## config.mk

```make
export PLATFORM = ihp-sg13g2
export DESIGN_NAME = step_ctx_scheduler
export DESIGN_NICKNAME = d
export VERILOG_FILES = /design/src/rtl/step_ctx_scheduler.sv
export SDC_FILE = /design/constraint.sdc
export NUM_CORES = 1
export LEC_CHECK = 0
export ABC_CLOCK_PERIOD_IN_PS = 1350
export BUFFER_PORTS_ARGS = -buffer_cell sg13g2_buf_2
export CAP_MARGIN = 0
export CORE_MARGIN = 20
export CORE_UTILIZATION = 40
export CTS_BUF_LIST = sg13g2_buf_16
export DETAILED_ROUTE_END_ITERATION = 6
export MAX_ROUTING_LAYER = Metal4
export PLACE_DENSITY_LB_ADDON = 0.25
export SYNTH_ARGS = -nofsm -noshare
export SYNTH_HDL_FRONTEND = slang
export SYNTH_SLANG_ARGS = --single-unit
```

## constraint.sdc

```tcl
create_clock -name clk -period 1.35 [get_ports clk]
set_input_delay 0.0675 -clock clk [delete_from_list [all_inputs] [get_ports clk]]
set_output_delay 0.0675 -clock clk [all_outputs]
set_load 0.05 [all_outputs]
```

## src/rtl/step_ctx_scheduler.sv

```systemverilog
// step_ctx_scheduler
//   Shares one combinational step-function datapath among NCTX contexts.
//   Each context keeps its own state register. On each cycle, at most one
//   requesting context is picked round-robin. Its state and input go to the
//   datapath, the next-state is written back, and the step output is
//   registered.
//
// Ports
//   clk        clock
//   rst        synchronous active-high reset
//   req        per-context step request (level)
//   req_in     per-context 1-bit step input, used when that context is granted
//   restart    per-context restart pulse (reload RST_STATE, clear halted)
//   dp_arg     state of the selected context, sent to the datapath
//   dp_in      req_in of the selected context, sent to the datapath
//   dp_res     datapath result {cont, out[OW-1:0], next[SW-1:0]}
//   grant      one-hot selected context (combinational), 0 when none
//   out_valid  registered step-result valid
//   out_ctx    context index of out_data
//   out_data   registered step output
//   halted     per-context halted flag (registered)
//
// Build option
//   STEP_SCHED_HALT_EN : a step that returns cont=0 halts its context until
//                        that context is restarted. When this macro is not
//                        defined, cont is ignored and halted is always 0.
module step_ctx_scheduler #(
  parameter int unsigned     NCTX      = 4,
  parameter int unsigned     SW        = 8,
  parameter int unsigned     OW        = 8,
  parameter logic [SW-1:0]   RST_STATE = '0
) (
  input  logic                    clk,
  input  logic                    rst,
  input  logic [NCTX-1:0]         req,
  input  logic [NCTX-1:0]         req_in,
  input  logic [NCTX-1:0]         restart,
  output logic [SW-1:0]           dp_arg,
  output logic                    dp_in,
  input  logic [SW+OW:0]          dp_res,
  output logic [NCTX-1:0]         grant,
  output logic                    out_valid,
  output logic [$clog2(NCTX)-1:0] out_ctx,
  output logic [OW-1:0]           out_data,
  output logic [NCTX-1:0]         halted
);

  localparam int unsigned   CW     = $clog2(NCTX);
  localparam logic [CW:0]   NCTX_W = (CW+1)'(NCTX);
  localparam logic [CW-1:0] LAST   = CW'(NCTX - 1);

  logic [SW-1:0]   state [NCTX];
  logic [CW-1:0]   ptr;
  logic [CW-1:0]   sel;
  logic [CW:0]     idx;
  logic            found;
  logic [NCTX-1:0] elig;

  logic            cont;
  logic [OW-1:0]   res_out;
  logic [SW-1:0]   res_next;

  assign cont     = dp_res[SW+OW];
  assign res_out  = dp_res[SW+OW-1:SW];
  assign res_next = dp_res[SW-1:0];

  // A context that is restarting in this cycle is excluded from selection.
  // This makes restart win over a grant without any extra arbitration.
  assign elig = req & ~halted & ~restart;

  // Round-robin search. Start at ptr and wrap; the first eligible index wins.
  always_comb begin
    found = 1'b0;
    sel   = '0;
    idx   = '0;
    for (int unsigned k = 0; k < NCTX; k++) begin
      idx = {1'b0, ptr} + (CW+1)'(k);
      if (idx >= NCTX_W) idx = idx - NCTX_W;
      if (!found && elig[idx[CW-1:0]]) begin
        found = 1'b1;
        sel   = idx[CW-1:0];
      end
    end
    if (rst) found = 1'b0;
  end

  always_comb begin
    grant = '0;
    if (found) grant[sel] = 1'b1;
  end

  assign dp_arg = found ? state[sel] : state[0];
  assign dp_in  = found ? req_in[sel] : 1'b0;

  always_ff @(posedge clk) begin
    if (rst) begin
      for (int unsigned i = 0; i < NCTX; i++) state[i] <= RST_STATE;
      ptr       <= '0;
      out_valid <= 1'b0;
      out_ctx   <= '0;
      out_data  <= '0;
    end else begin
      for (int unsigned i = 0; i < NCTX; i++) begin
        if (restart[i]) state[i] <= RST_STATE;
      end
      // sel is never a restarting context, so these two writes cannot
      // target the same entry.
      if (found) begin
        state[sel] <= res_next;
        out_data   <= res_out;
        out_ctx    <= sel;
        ptr        <= (sel == LAST) ? '0 : sel + 1'b1;
      end
      out_valid <= found;
    end
  end

`ifdef STEP_SCHED_HALT_EN
  always_ff @(posedge clk) begin
    if (rst) begin
      halted <= '0;
    end else begin
      for (int unsigned i = 0; i < NCTX; i++) begin
        if (restart[i]) halted[i] <= 1'b0;
      end
      if (found && !cont) halted[sel] <= 1'b1;
    end
  end
`else
  logic unused_cont;
  assign unused_cont = cont;
  assign halted      = '0;
`endif

endmodule

```

* Yosys cells after proc, flatten, opt, wreduce, memory -nomap -nowiden
Memories as Yosys holds them, arrays and structs flattened. Cells that the tools add are included.
Storage, ports and cells: memories kept 1, input port bits 31, register bits 13, word-level logic and storage cells 87, RAM bits 32
Memories:
- state | depth 4, bits a word 8, rd ports 2, clocked after memory_dff 0, wr ports 5, line 52 | logic [SW-1:0] state [NCTX];
Cells by class: bitwise operators 6, reduce and logical (&&, ||, !) cells 7, mux-type cells 50, $lt $le $gt $ge 10, equal/unequal tests 1, add/sub/neg operators 8
Operators with widths (number):
- 8-bit 2-to-1 mux | 5
- 1-bit 2-to-1 mux | 29
- 2-bit 2-to-1 mux | 9
- 2-bit by 3-bit less-than comparator with 1-bit output, second input constant | 5
- 1-bit binary-select mux with 2-bit select | 5
- 3-bit >= comparator, second input constant | 3
- 2-bit by 1-bit subtractor with 2-bit output, second input constant | 4
- 2-bit by 2-bit adder with 3-bit output, second input constant | 2
- 4-bit bitwise AND | 1
- 1-bit logical AND | 4
- 4-bit 2-to-1 mux | 1
- 4-bit NOT | 1
- 1-bit OR | 4
- 2-bit by 1-bit adder with 3-bit output, second input constant | 1
- 2-bit by 3-bit >= comparator with 1-bit output, second input constant | 1
- 1-bit logical NOT | 3
- 2-bit by 1-bit adder with 2-bit output, second input constant | 1
- 1-bit demux with 2-bit select | 1
- 2-bit equality test, second input constant | 1
- 2-bit by 1-bit >= comparator with 1-bit output, second input constant | 1

* Longest topological paths before layout
Gate-level depths: netlist of run 1.
depth in word-level cells 19, depth in mapped cells 9

* Worst setup path before layout of run 1
OpenSTA, ideal clock, no wires.
kind flip-flop to output port, from register ptr[1], to output port dp_arg[0], cell stages (with the launch flop) 8, path buffers 2, path slack -143 ps, data arrival time 1426 ps, path through dfrbpq_1 -> nor2b_1 -> a22oi_1 -> and3_1 -> buf_4 -> o21ai_1 -> buf_2 -> a221oi_1
Between the ends: longest elaborated chain between the ends 16, elaborated cells on any way between the ends 40
RTL lines:
- start, declared | line 53 | logic [CW-1:0] ptr;
- start signal, assigned | line 112 | ptr <= (sel == LAST) ? '0 : sel + 1'b1;
- parallel branches: the longest is 15 deep, another holds 2-bit by 1-bit adder with 3-bit output
- 8-bit 2-to-1 mux * | line 92 | assign dp_arg = found ? state[sel] : state[0];
- end, declared | line 38 | output logic [SW-1:0] dp_arg,
Every way passes the cells marked *. The select of a mux whose other input is x is not followed.

* Worst setup path after layout of run 1
Same ends and word-level chain as after synthesis.

==> impl_metrics.yaml, run 1 <==
placed_design:
  weighted_congestion_at_the_end_of_routability_driven_global_placement: 0.676
  post-place-ws_ns: 0.0447
  post-dp-hpwl_mm: 6.92
  place.detailed.instances: 363
  io_buffers: 53
synthesis:
  synth_compound_area_frac: 0.0759
  synth_comb_area_leader: "simple AND/OR/NAND/NOR gates"
  postSynthRegisterBits: 45
  post_synth_main_area_contributors: "sg13g2_dfrbpq_1 50%, sg13g2_mux2_1 15%, sg13g2_and2_1 6.8%, sg13g2_nand2_1 3.4%, sg13g2_a221oi_1 3.0%"
  synth.top_cell.area_share: 0.499
  syn-instance-count: 250
  syn_avg_cell_area_sq_um: 17.7
  seq_area_frac_synth: 0.499
  synthDistinctLibCells: 30
  yosys.area_share.simple: 0.190
  synth_top_cells_by_count: "45 x sg13g2_dfrbpq_1, 37 x sg13g2_mux2_1, 33 x sg13g2_and2_1"
  post_synth_mux_area_share: 0.161
  ys.flop_type: "sg13g2_dfrbpq_1"
  synthXorXnorAreaFrac: 0.00328
  mappedNetlistArea_sq_um: 4420
  yosysWarningCount: 1
  yosysMostFrequentCell: "sg13g2_dfrbpq_1"
  yosys.area.top_type: "sg13g2_dfrbpq_1"
hold_path:
  timing.hold.worst.start: "dp_res[13]"
  hold_class: "input pin to flip-flop"
  holdPathStages: 3
pwr:
  power.share.switching: 0.198
  power_frac_seq: 0.495
  vdd_drop_max_mv: 10.8
  power.density_nw_per_um2: 644
  power.share.combinational: 0.151
  total_power_mw: 3.91
  intPower_mw: 3.14
  clkPwrFrac: 0.354
  p_switching_mw: 0.773
  leakage_power_nw: 328
drt:
  antenna_violating_nets_post_route: 0
  wl_mm: 9.07
  drt-initial-drc-count: 100
  remaining_drc_errors: 0
  avgViaCountPerCell: 5.32
  drtPass1Iterations: 4
  avgRoutedWirePerCell_um: 23.3
  routed-via-count: 2070
sta:
  finalWorstPathRequiredPeriod_ns: 1.43
  fin_crit_sh: 1.06
  skew_ns: 0.00164
  tns_ns: -0.368
  maxSlewViolCount: 0
  setup_ws_ns: -0.0791
  pins_over_their_fanout_limit: 0
  setup_violations: 8
  clock.fmax_ghz: 0.700
  unrepaired_setup_endpoints_after_global_routing: "yes"
  final_hold_viol_count: 0
  maxSlewHeadroom: 0.849
  tightestPinTransition_ns: 0.378
global_routing:
  grt_start_max_net_pins: 9
  first_pass_grt_wire_length_mm: 14.2
  track_usage: 0.0837
  antenna_found_initial: 0
  grt_overflow_total: 0
  first_global_vias: 2204
status:
  status: "finished with violations"
  violations: "negative setup slack"
job:
  maxCapViolCount: 0
worst_setup_path:
  critPathLaunch: "ptr[1]$_SDFFE_PP0P_"
  timing.reg2reg.setup_slack_ns: 0.04
  cpMaxStageDelayCell: "sg13g2_dfrbpq_2"
  timing.critical_path.to_type: "output port"
  timing.critical_path.from_type: "flip-flop"
  crit_arrival_ns: 1.36
  crit-reg2reg-capture: "state[1][7]$_SDFFCE_PN0P_"
  setup.worst_path.end: "dp_arg[0]"
  highest_fanout_seen_on_the_critical_path: 7
  path_cells: "nor2b_1, a22oi_1, and3_2, o21ai_1, buf_2, a221oi_1, buf_4"
  timing_worst_setup_path_type: "flip-flop to output port"
  worst-r2r-cell-count: 9
  rr_startpoint: "ptr[1]$_SDFFE_PP0P_"
  crit_path_max_incr_delay_ns: 0.21
  worstPathRequired_ns: 1.28
die:
  die_w_um: 145
  fp-row-count: 27
  io_pins: 59
  fp.dieH_um: 145
  tapCellCount: 0
  initial_core_util: 0.414
  fp.dieArea_sq_um: 21100
  core_region_area_sq_um: 10700
clocking:
  root_buffer: "sg13g2_buf_16"
  cts-hold-fix-buffers: 0
  clock_latency_ns: 0.16
  max-clock-path-buffers: 2
  tritoncts_num_sinks: 45
  tritoncts.num_buffers: 9
  path_clk_slew_ns: 0.02
  h-tree-depth: 3
  clock_tree_from_tritoncts: "done"
finish:
  stdcell_count: 389
  flow.area_growth_from_synthesis_pct: 37.4
  combined_area_of_the_multi_input_logic_cells_sq_um: 1910
  final_layout_size_suffix_gt1_frac: 0.229
  ff_latch_area_sq_um: 2210
  fillers: 595
  finalNetCount: 419
  antennaDiodeCount: 0
-- through the flow --
step                area (sq um)  hold WS (ns)   util
floorplan                   4770         0.178      -
CTS                         5970        0.0743  0.559
global route                6070        0.0772  0.569
global placement            5340         0.247  0.500
detailed placement          5340         0.249  0.500
finish                      6070        0.0837  0.569
-- cell families after synthesis --
group | Yosys count
buffers and inverters | 41
XOR/XNOR | 1
AO/OA/AOI/OAI | 30
other | 2
multiplexers | 38
flip-flops | 45
AND/OR/NAND/NOR | 93
-- worst max-delay path, delay by kind of cell (launching register included) --
kind	cells	cell delay [ns]
AOI/OAI and AO/OA	3	0.42
buffers and inverters	2	0.30
DFF	1	0.21
and+or+nand+nor	2	0.27
-- final cells by class --
type,instances,area share
Tie cell,49,0.0585
Timing Repair Buffer,97,0.170
Clock inverter,3,0.00269
Sequential cell,45,0.363
Clock buffer,9,0.0672
Inverter,24,0.0242
Multi-Input combinational cell,162,0.314
-- worst min path at each step --
stage | endpoint | slack [ns]
after floorplan | out_data[0]$_SDFFE_PP0P_ | 0.18
after global placement | out_data[4]$_SDFFE_PP0P_ | 0.25
after detailed placement | out_data[2]$_SDFFE_PP0P_ | 0.25
after CTS | out_data[2]$_SDFFE_PP0P_ | 0.07
after global routing | out_data[3]$_SDFFE_PP0P_ | 0.08
final | out_data[5]$_SDFFE_PP0P_ | 0.08
-- cell usage in the layout (no fill, tap or decap) --
cell and n:
sg13g2_a21o_1 1, sg13g2_nor4_1 9, sg13g2_xnor2_1 1, sg13g2_nand2_2 1, sg13g2_a21oi_1 14, sg13g2_mux2_1 37, sg13g2_inv_8 1, sg13g2_mux4_1 1
sg13g2_inv_2 2, sg13g2_nand3_1 3, sg13g2_a22oi_1 1, sg13g2_dfrbpq_2 2, sg13g2_nor2b_2 1, sg13g2_inv_1 24, sg13g2_nor2_1 7, sg13g2_a21oi_2 1
sg13g2_nand2b_1 5, sg13g2_buf_4 9, sg13g2_nor3_1 1, sg13g2_and2_1 33, sg13g2_buf_2 51, sg13g2_nor2b_1 5, sg13g2_dfrbpq_1 43, sg13g2_nand3b_1 2
sg13g2_and4_1 3, sg13g2_nor2_2 1, sg13g2_o21ai_1 3, sg13g2_a21o_2 1, sg13g2_tiehi 45, sg13g2_buf_8 8, sg13g2_nand4_1 1, sg13g2_and3_2 1
sg13g2_buf_1 28, sg13g2_nand2_1 20, sg13g2_a221oi_1 9, sg13g2_tielo 4, sg13g2_buf_16 10
-- registers in the layout, summed over array words and instances (netlist names) --
register   count
out_ctx        2
out_data       8
out_valid      1
ptr            2
state         32
-- per-layer routing --
| metal | vias to the layer above | track usage | wire, um |
|---|---|---|---|
| Metal4 | 0 | 0.00372 | 230 |
| Metal5 | - | - | 0 |
| Metal2 | 929 | 0.148 | 4720 |
| Metal1 | 1105 | - | - |
| Metal3 | 36 | 0.0959 | 4120 |
-- power by group through the flow --
stage	clock (mW)	sequential, mW	combinational, mW
6_report	1.38	1.94	0.591
3_3_place_gp	0	1.95	0.516
4_1_cts	1.41	1.94	0.569
5_1_grt	1.46	1.94	0.633
3_5_place_dp	0	1.95	0.521
2_1_floorplan	0	1.98	0.325
-- repair_timing --
action	in CTS	in global routing
setup buffers	13	5
pin swaps	11	6
setup endpoints to repair	13	21
gates resized for setup	24	15
No activity file was read; power rests on OpenSTA's default activity.
==> inputs of run 2 (changes only) <==
--- a/config.mk
+++ b/config.mk
@@ -6,7 +6,7 @@
 export NUM_CORES = 1
 export LEC_CHECK = 0
 export ABC_CLOCK_PERIOD_IN_PS = 1350
-export BUFFER_PORTS_ARGS = -buffer_cell sg13g2_buf_2
+export BUFFER_PORTS_ARGS = -buffer_cell sg13g2_buf_1
 export CAP_MARGIN = 0
 export CORE_MARGIN = 20
 export CORE_UTILIZATION = 40
==> impl_metrics.yaml, run 2 (synthesis gave the netlist of run 1 again) <==
finish:
  reg.largest.list: "state x32, out_data x8"
  final_layout_size_suffix_gt1_frac: 0.138
  flow.area_growth_from_synthesis_pct: 41.3
  mostFrequentLayoutCell: "sg13g2_buf_1"
  antennaDiodeCount: 0
  most-common-layout-cells: "74 x sg13g2_buf_1, 45 x sg13g2_tiehi, 43 x sg13g2_dfrbpq_1"
  largest_register_ffs: 32
  finalNetCount: 430
  max_flop_register: "state"
worst_setup_path:
  timing_worst_setup_path_type: "flip-flop to output port"
  timing.critical_path.from_type: "flip-flop"
  rr_startpoint: "ptr[1]$_SDFFE_PP0P_"
  highest_fanout_seen_on_the_critical_path: 6
  timing.reg2reg.setup_slack_ns: -0.04
  timing.critical_path.to_type: "output port"
  crit-reg2reg-capture: "state[1][3]$_SDFFCE_PN0P_"
  crit_path_max_incr_delay_ns: 0.20
  worst-r2r-cell-count: 9
  crit_arrival_ns: 1.35
  worstPathRequired_ns: 1.28
  cpMaxStageDelayCell: "sg13g2_dfrbpq_2"
  path_cells: "nor2b_1, a22oi_1, and3_2, buf_1, buf_2, nand3_1, buf_4, inv_1, buf_8"
pwr:
  leakage_power_nw: 324
  power_frac_seq: 0.487
  power.density_nw_per_um2: 637
  intPower_mw: 3.18
  p_switching_mw: 0.795
  vdd_drop_max_mv: 6.60
  clkPwrFrac: 0.351
  power.share.combinational: 0.162
  power.share.switching: 0.200
die:
  initial_core_util: 0.414
  tapCellCount: 0
  io_pins: 59
  fp-row-count: 27
  die_w_um: 145
  fp.dieArea_sq_um: 21100
  core_region_area_sq_um: 10700
  fp.dieH_um: 145
drt:
  wl_metal2_mm: 4.89
  avgRoutedWirePerCell_um: 23.0
  drt-initial-drc-count: 73
  routed-wl-metal3_mm: 4.14
  metal4WireLength_um: 172
  drtPass1Iterations: 4
  routed-via-count: 2044
  wl_mm: 9.20
  antenna_violating_nets_post_route: 0
  remaining_drc_errors: 0
  avgViaCountPerCell: 5.11
status:
  status: "finished with violations"
  violations: "negative setup slack"
sta:
  final_hold_viol_count: 0
  pins_over_their_fanout_limit: 0
  skew_ns: 0.00164
  clock.fmax_ghz: 0.706
  maxSlewViolCount: 0
  finalWorstPathRequiredPeriod_ns: 1.42
  hold_slack_ns: 0.0757
  unrepaired_setup_endpoints_after_global_routing: "yes"
  tns_ns: -0.649
  setup_ws_ns: -0.0657
  setup_violations: 15
  fin_crit_sh: 1.05
  maxSlewHeadroom: 0.825
  tightestPinTransition_ns: 0.438
clocking:
  root_buffer: "sg13g2_buf_16"
  tritoncts.num_buffers: 9
  clock_tree_from_tritoncts: "done"
  h-tree-depth: 3
  max-clock-path-buffers: 2
  tritoncts_num_sinks: 45
  clock_latency_ns: 0.16
  path_clk_slew_ns: 0.02
placed_design:
  post-dp-hpwl_mm: 6.89
  weighted_congestion_at_the_end_of_routability_driven_global_placement: 0.676
  io_buffers: 53
global_routing:
  track_usage: 0.0845
  first_global_vias: 2207
  antenna_found_initial: 0
  grt_start_max_net_pins: 9
  first_pass_grt_wire_length_mm: 14.2
  grt_overflow_total: 0
hold_path:
  timing.hold.worst.start: "dp_res[12]"
  whs_endpoint: "out_data[4]$_SDFFE_PP0P_"
  holdPathStages: 3
  hold_class: "input pin to flip-flop"
job:
  maxCapViolCount: 0
==> run 2: power groups by stage <==
stage | registers, mW | clock network (mW) | logic (mW)
after floorplan | 1.98 | 0 | 0.325
after global placement | 1.95 | 0 | 0.568
after detailed placement | 1.95 | 0 | 0.572
after CTS | 1.94 | 1.42 | 0.610
after global routing | 1.94 | 1.47 | 0.692
final | 1.94 | 1.40 | 0.644
==> run 2: worst max path at each step <==
stage                         from                         to  slack [ns]
6_report       ptr[1]$_SDFFE_PP0P_                   grant[1]       -0.07
5_1_grt        ptr[1]$_SDFFE_PP0P_                  dp_arg[3]       -0.20
4_1_cts        ptr[1]$_SDFFE_PP0P_                  dp_arg[3]       -0.09
3_5_place_dp   ptr[0]$_SDFFE_PP0P_  state[3][7]$_SDFFCE_PN0P_        0.01
3_3_place_gp   ptr[0]$_SDFFE_PP0P_  state[3][7]$_SDFFCE_PN0P_        0.03
2_1_floorplan  ptr[1]$_SDFFE_PP0P_                  dp_arg[0]        -0.1
==> run 2: final cells by class <==
| type | instances | area [sq um] |
|---|---|---|
| fillers | 563 | 4440 |
| flip-flops and latches | 45 | 2210 |
| multi-input cells | 162 | 1910 |
| repair buffers | 108 | 1190 |
| clock buffers | 9 | 408 |
| tie cells | 49 | 356 |
| inverters | 24 | 160 |
| clock inverters | 3 | 16.3 |
==> run 2: metal layers <==
layer | vias to the layer above | share of wire | global-route usage
Metal1 | 1127 | - | -
Metal2 | 895 | 0.53 | 0.153
Metal3 | 22 | 0.45 | 0.0966
Metal4 | 0 | 0.019 | 0
Metal5 | - | 0 | -
==> run 2: worst max-delay path, delay by kind of cell, from the launching register on <==
kind / cells / cell delay, ns
flops: 1 / 0.20
simple gates: 3 / 0.37
buf+inv: 5 / 0.47
compound gates: 1 / 0.13
==> run 2: repair_timing <==
| action | 4_1_cts | 5_1_grt |
|---|---|---|
| hold buffers | 0 | 0 |
| pin swaps | 13 | 5 |
| gates resized for setup | 24 | 17 |
| endpoints found under the setup margin | 16 | 32 |
| gates cloned | 0 | 0 |
| setup buffers | 11 | 10 |
==> run 2: stage by stage <==
step                      power [mW]  cell area, sq um   util  cells  setup slack, ns
after CTS                       3.97              6060  0.568    390          -0.0936
after global routing            4.11              6240  0.585    400           -0.198
final                           3.98              6240  0.585    400          -0.0657
after floorplan                 2.31              4770      -    297          -0.0958
after detailed placement        2.52              5450  0.510    367           0.0145
after global placement          2.52              5450  0.510    367           0.0256
==> inputs of run 3 (changes only) <==
--- a/config.mk
+++ b/config.mk
@@ -5,6 +5,7 @@
 export SDC_FILE = /design/constraint.sdc
 export NUM_CORES = 1
 export LEC_CHECK = 0
+export ABC_AREA = 1
 export ABC_CLOCK_PERIOD_IN_PS = 1350
 export BUFFER_PORTS_ARGS = -buffer_cell sg13g2_buf_1
 export CAP_MARGIN = 0
==> impl_metrics.yaml, run 3 <==
finish:
  max_flop_register: "state"
  flow.area_growth_from_synthesis_pct: 55.5
  combined_area_of_the_multi_input_logic_cells_sq_um: 2290
  stdcell_count: 507
  post-route-util: 0.660
  largest_register_ffs: 32
  mostFrequentLayoutCell: "sg13g2_buf_1"
  fillers: 568
  final_layout_size_suffix_gt1_frac: 0.304
  most-common-layout-cells: "87 x sg13g2_buf_1, 62 x sg13g2_nand2_2, 59 x sg13g2_nand2_1"
  reg.largest.list: "state x32, out_data x8"
  ff_latch_area_sq_um: 2210
  antennaDiodeCount: 0
  finalNetCount: 533
synthesis:
  post_synth_main_area_contributors: "sg13g2_dfrbpq_1 47%, sg13g2_nand2_1 16%, sg13g2_nand4_1 7.7%, sg13g2_nand2_2 4.9%, sg13g2_nand3_1 4.7%"
  mappedNetlistArea_sq_um: 4680
  syn_avg_cell_area_sq_um: 14.4
  synthDistinctLibCells: 25
  yosysWarningCount: 1
  seq_area_frac_synth: 0.471
  postSynthRegisterBits: 45
  synth.top_cell.area_share: 0.471
  yosysMostFrequentCell: "sg13g2_nand2_1"
  synth_top_cells_by_count: "100 x sg13g2_nand2_1, 45 x sg13g2_dfrbpq_1, 33 x sg13g2_nand4_1"
  ys.flop_type: "sg13g2_dfrbpq_1"
  yosys.area.top_type: "sg13g2_dfrbpq_1"
  syn-instance-count: 326
clocking:
  clock_tree_from_tritoncts: "done"
  clock_latency_ns: 0.16
  h-tree-depth: 3
  root_buffer: "sg13g2_buf_16"
  path_clk_slew_ns: 0.02
  cts-hold-fix-buffers: 0
  max-clock-path-buffers: 2
  tritoncts_num_sinks: 45
  tritoncts.num_buffers: 9
pwr:
  leakage_power_nw: 297
  power.density_nw_per_um2: 966
  vdd_drop_max_mv: 12.4
  total_power_mw: 7.03
worst_setup_path:
  crit_arrival_ns: 1.63
  timing.critical_path.to_type: "output port"
  timing_worst_setup_path_type: "flip-flop to output port"
  crit_path_max_incr_delay_ns: 0.26
  cpMaxStageDelayCell: "sg13g2_dfrbpq_2"
  timing.critical_path.mode_cell: "sg13g2_nand2_2"
  worstPathRequired_ns: 1.28
  highest_fanout_seen_on_the_critical_path: 8
  path_cells: "inv_8, nand3_1, nand2_2, nor2_2, nand4_1, nand3_1, buf_2, nand2_1, nand2_2, buf_2, nor2b_1, a21oi_2, nand2_2, buf_8"
  critical_path.n_buffers_inverters: 4
  timing.critical_path.from_type: "flip-flop"
  timing.critical_path.max_delay_family: "simple AND/OR/NAND/NOR gates"
die:
  fp-row-count: 27
  io_pins: 59
  fp.dieArea_sq_um: 22000
  tapCellCount: 0
  fp.dieH_um: 148
  die_w_um: 148
  core_region_area_sq_um: 11000
  initial_core_util: 0.425
drt:
  routed-via-count: 2602
  avgViaCountPerCell: 5.13
  drtPass1Iterations: 4
  avgRoutedWirePerCell_um: 21.1
  wl_mm: 10.7
  drt-initial-drc-count: 99
  remaining_drc_errors: 0
  antenna_violating_nets_post_route: 0
sta:
  skew_ns: 0.00359
  tightestPinTransition_ns: 0.224
  fin_crit_sh: 1.26
  pins_over_their_fanout_limit: 0
  setup_violations: 53
  unrepaired_setup_endpoints_after_global_routing: "yes"
  tns_ns: -9.81
  finalWorstPathRequiredPeriod_ns: 1.70
  setup_ws_ns: -0.351
  final_hold_viol_count: 0
  clock.fmax_ghz: 0.588
  maxSlewViolCount: 0
  maxSlewHeadroom: 0.911
global_routing:
  first_pass_grt_wire_length_mm: 16.3
  grt_overflow_total: 0
  antenna_found_initial: 0
  first_global_vias: 2662
  grt_start_max_net_pins: 9
  track_usage: 0.0921
placed_design:
  place.detailed.instances: 472
  io_buffers: 53
  post-dp-hpwl_mm: 8.20
  weighted_congestion_at_the_end_of_routability_driven_global_placement: 0.637
  post-place-ws_ns: -0.166
hold_path:
  hold_class: "input pin to flip-flop"
status:
  status: "finished with violations"
  violations: "negative setup slack"
job:
  maxCapViolCount: 0
run 3: changes by cell type after synthesis, moves of 5 or more:
cell             delta
sg13g2_and2_1      -33
sg13g2_nand3_1     +21
sg13g2_nand2_2     +21
sg13g2_nor2b_1      +8
sg13g2_o21ai_1     +11
sg13g2_a221oi_1     -9
sg13g2_mux2_1      -37
sg13g2_buf_4        -5
sg13g2_nor4_1       -9
sg13g2_nand2_1     +79
sg13g2_nand4_1     +32
run 3: kinds of logic after synthesis:
kind of cell	share of synthesized area
AOI/OAI and AO/OA	0.0527
DFF	0.471
and+or+nand+nor	0.384
buffers and inverters	0.0826
xor gates and xnor gates	0.00620
other	0.00310
run 3: final cells by class:
type,count,area share
Sequential cell,45,0.303
Clock inverter,7,0.00524
Inverter,27,0.0277
Multi-Input combinational cell,235,0.315
Timing Repair Buffer,135,0.244
Clock buffer,9,0.0561
Tie cell,49,0.0489
run 3: report_power, final:
group | switching (mW) | internal, mW | total, mW
logic | 1.62 | 1.58 | 3.20
clock network | 0.431 | 0.984 | 1.41
registers | 0.137 | 2.28 | 2.41
run 3: worst paths after layout:
kind         depth (start not counted)  slack (ns)                         to                     start
min                                  3        0.07   out_data[4]$_SDFFE_PP0P_                dp_res[12]
min reg2reg                          2        0.29   out_data[4]$_SDFFE_PP0P_  out_data[4]$_SDFFE_PP0P_
max reg2reg                         14       -0.23  state[3][1]$_SDFFCE_PN0P_       ptr[0]$_SDFFE_PP0P_
max                                 14       -0.35                  dp_arg[6]       ptr[0]$_SDFFE_PP0P_
run 3: timing repair:
item	4_1_cts	5_1_grt
pin swaps	23	12
setup buffers	19	5
resized for setup	67	36
setup endpoints to repair	53	55
run 3: layer usage:
metal,vias to the layer above,wire [um],GRT usage
Metal5,-,0,-
Metal4,0,333,0
Metal3,65,4590,0.104
Metal2,1123,5790,0.169
Metal1,1414,-,-
run 3: worst register-to-register path: stages (launching register included):
cell and delay (ns):
sg13g2_dfrbpq_2 0.26, sg13g2_xor2_1 0.17, sg13g2_nand3_1 0.12, sg13g2_nand2_2 0.07, sg13g2_nand2b_1 0.07, sg13g2_nand2_2 0.04
sg13g2_buf_1 0.07, sg13g2_nand2_2 0.10, sg13g2_nor2_2 0.13, sg13g2_nand2_2 0.12, sg13g2_inv_4 0.08, sg13g2_buf_8 0.09
sg13g2_buf_8 0.07, sg13g2_nand2_2 0.05, sg13g2_nand2_2 0.04
run 3: through the flow:
step	area (sq um)	hold WS, ns
after floorplan	5070	0.120
after global placement	6040	0.229
after detailed placement	6040	0.234
after CTS	7050	0.0582
after global routing	7280	0.0592
final	7280	0.0681
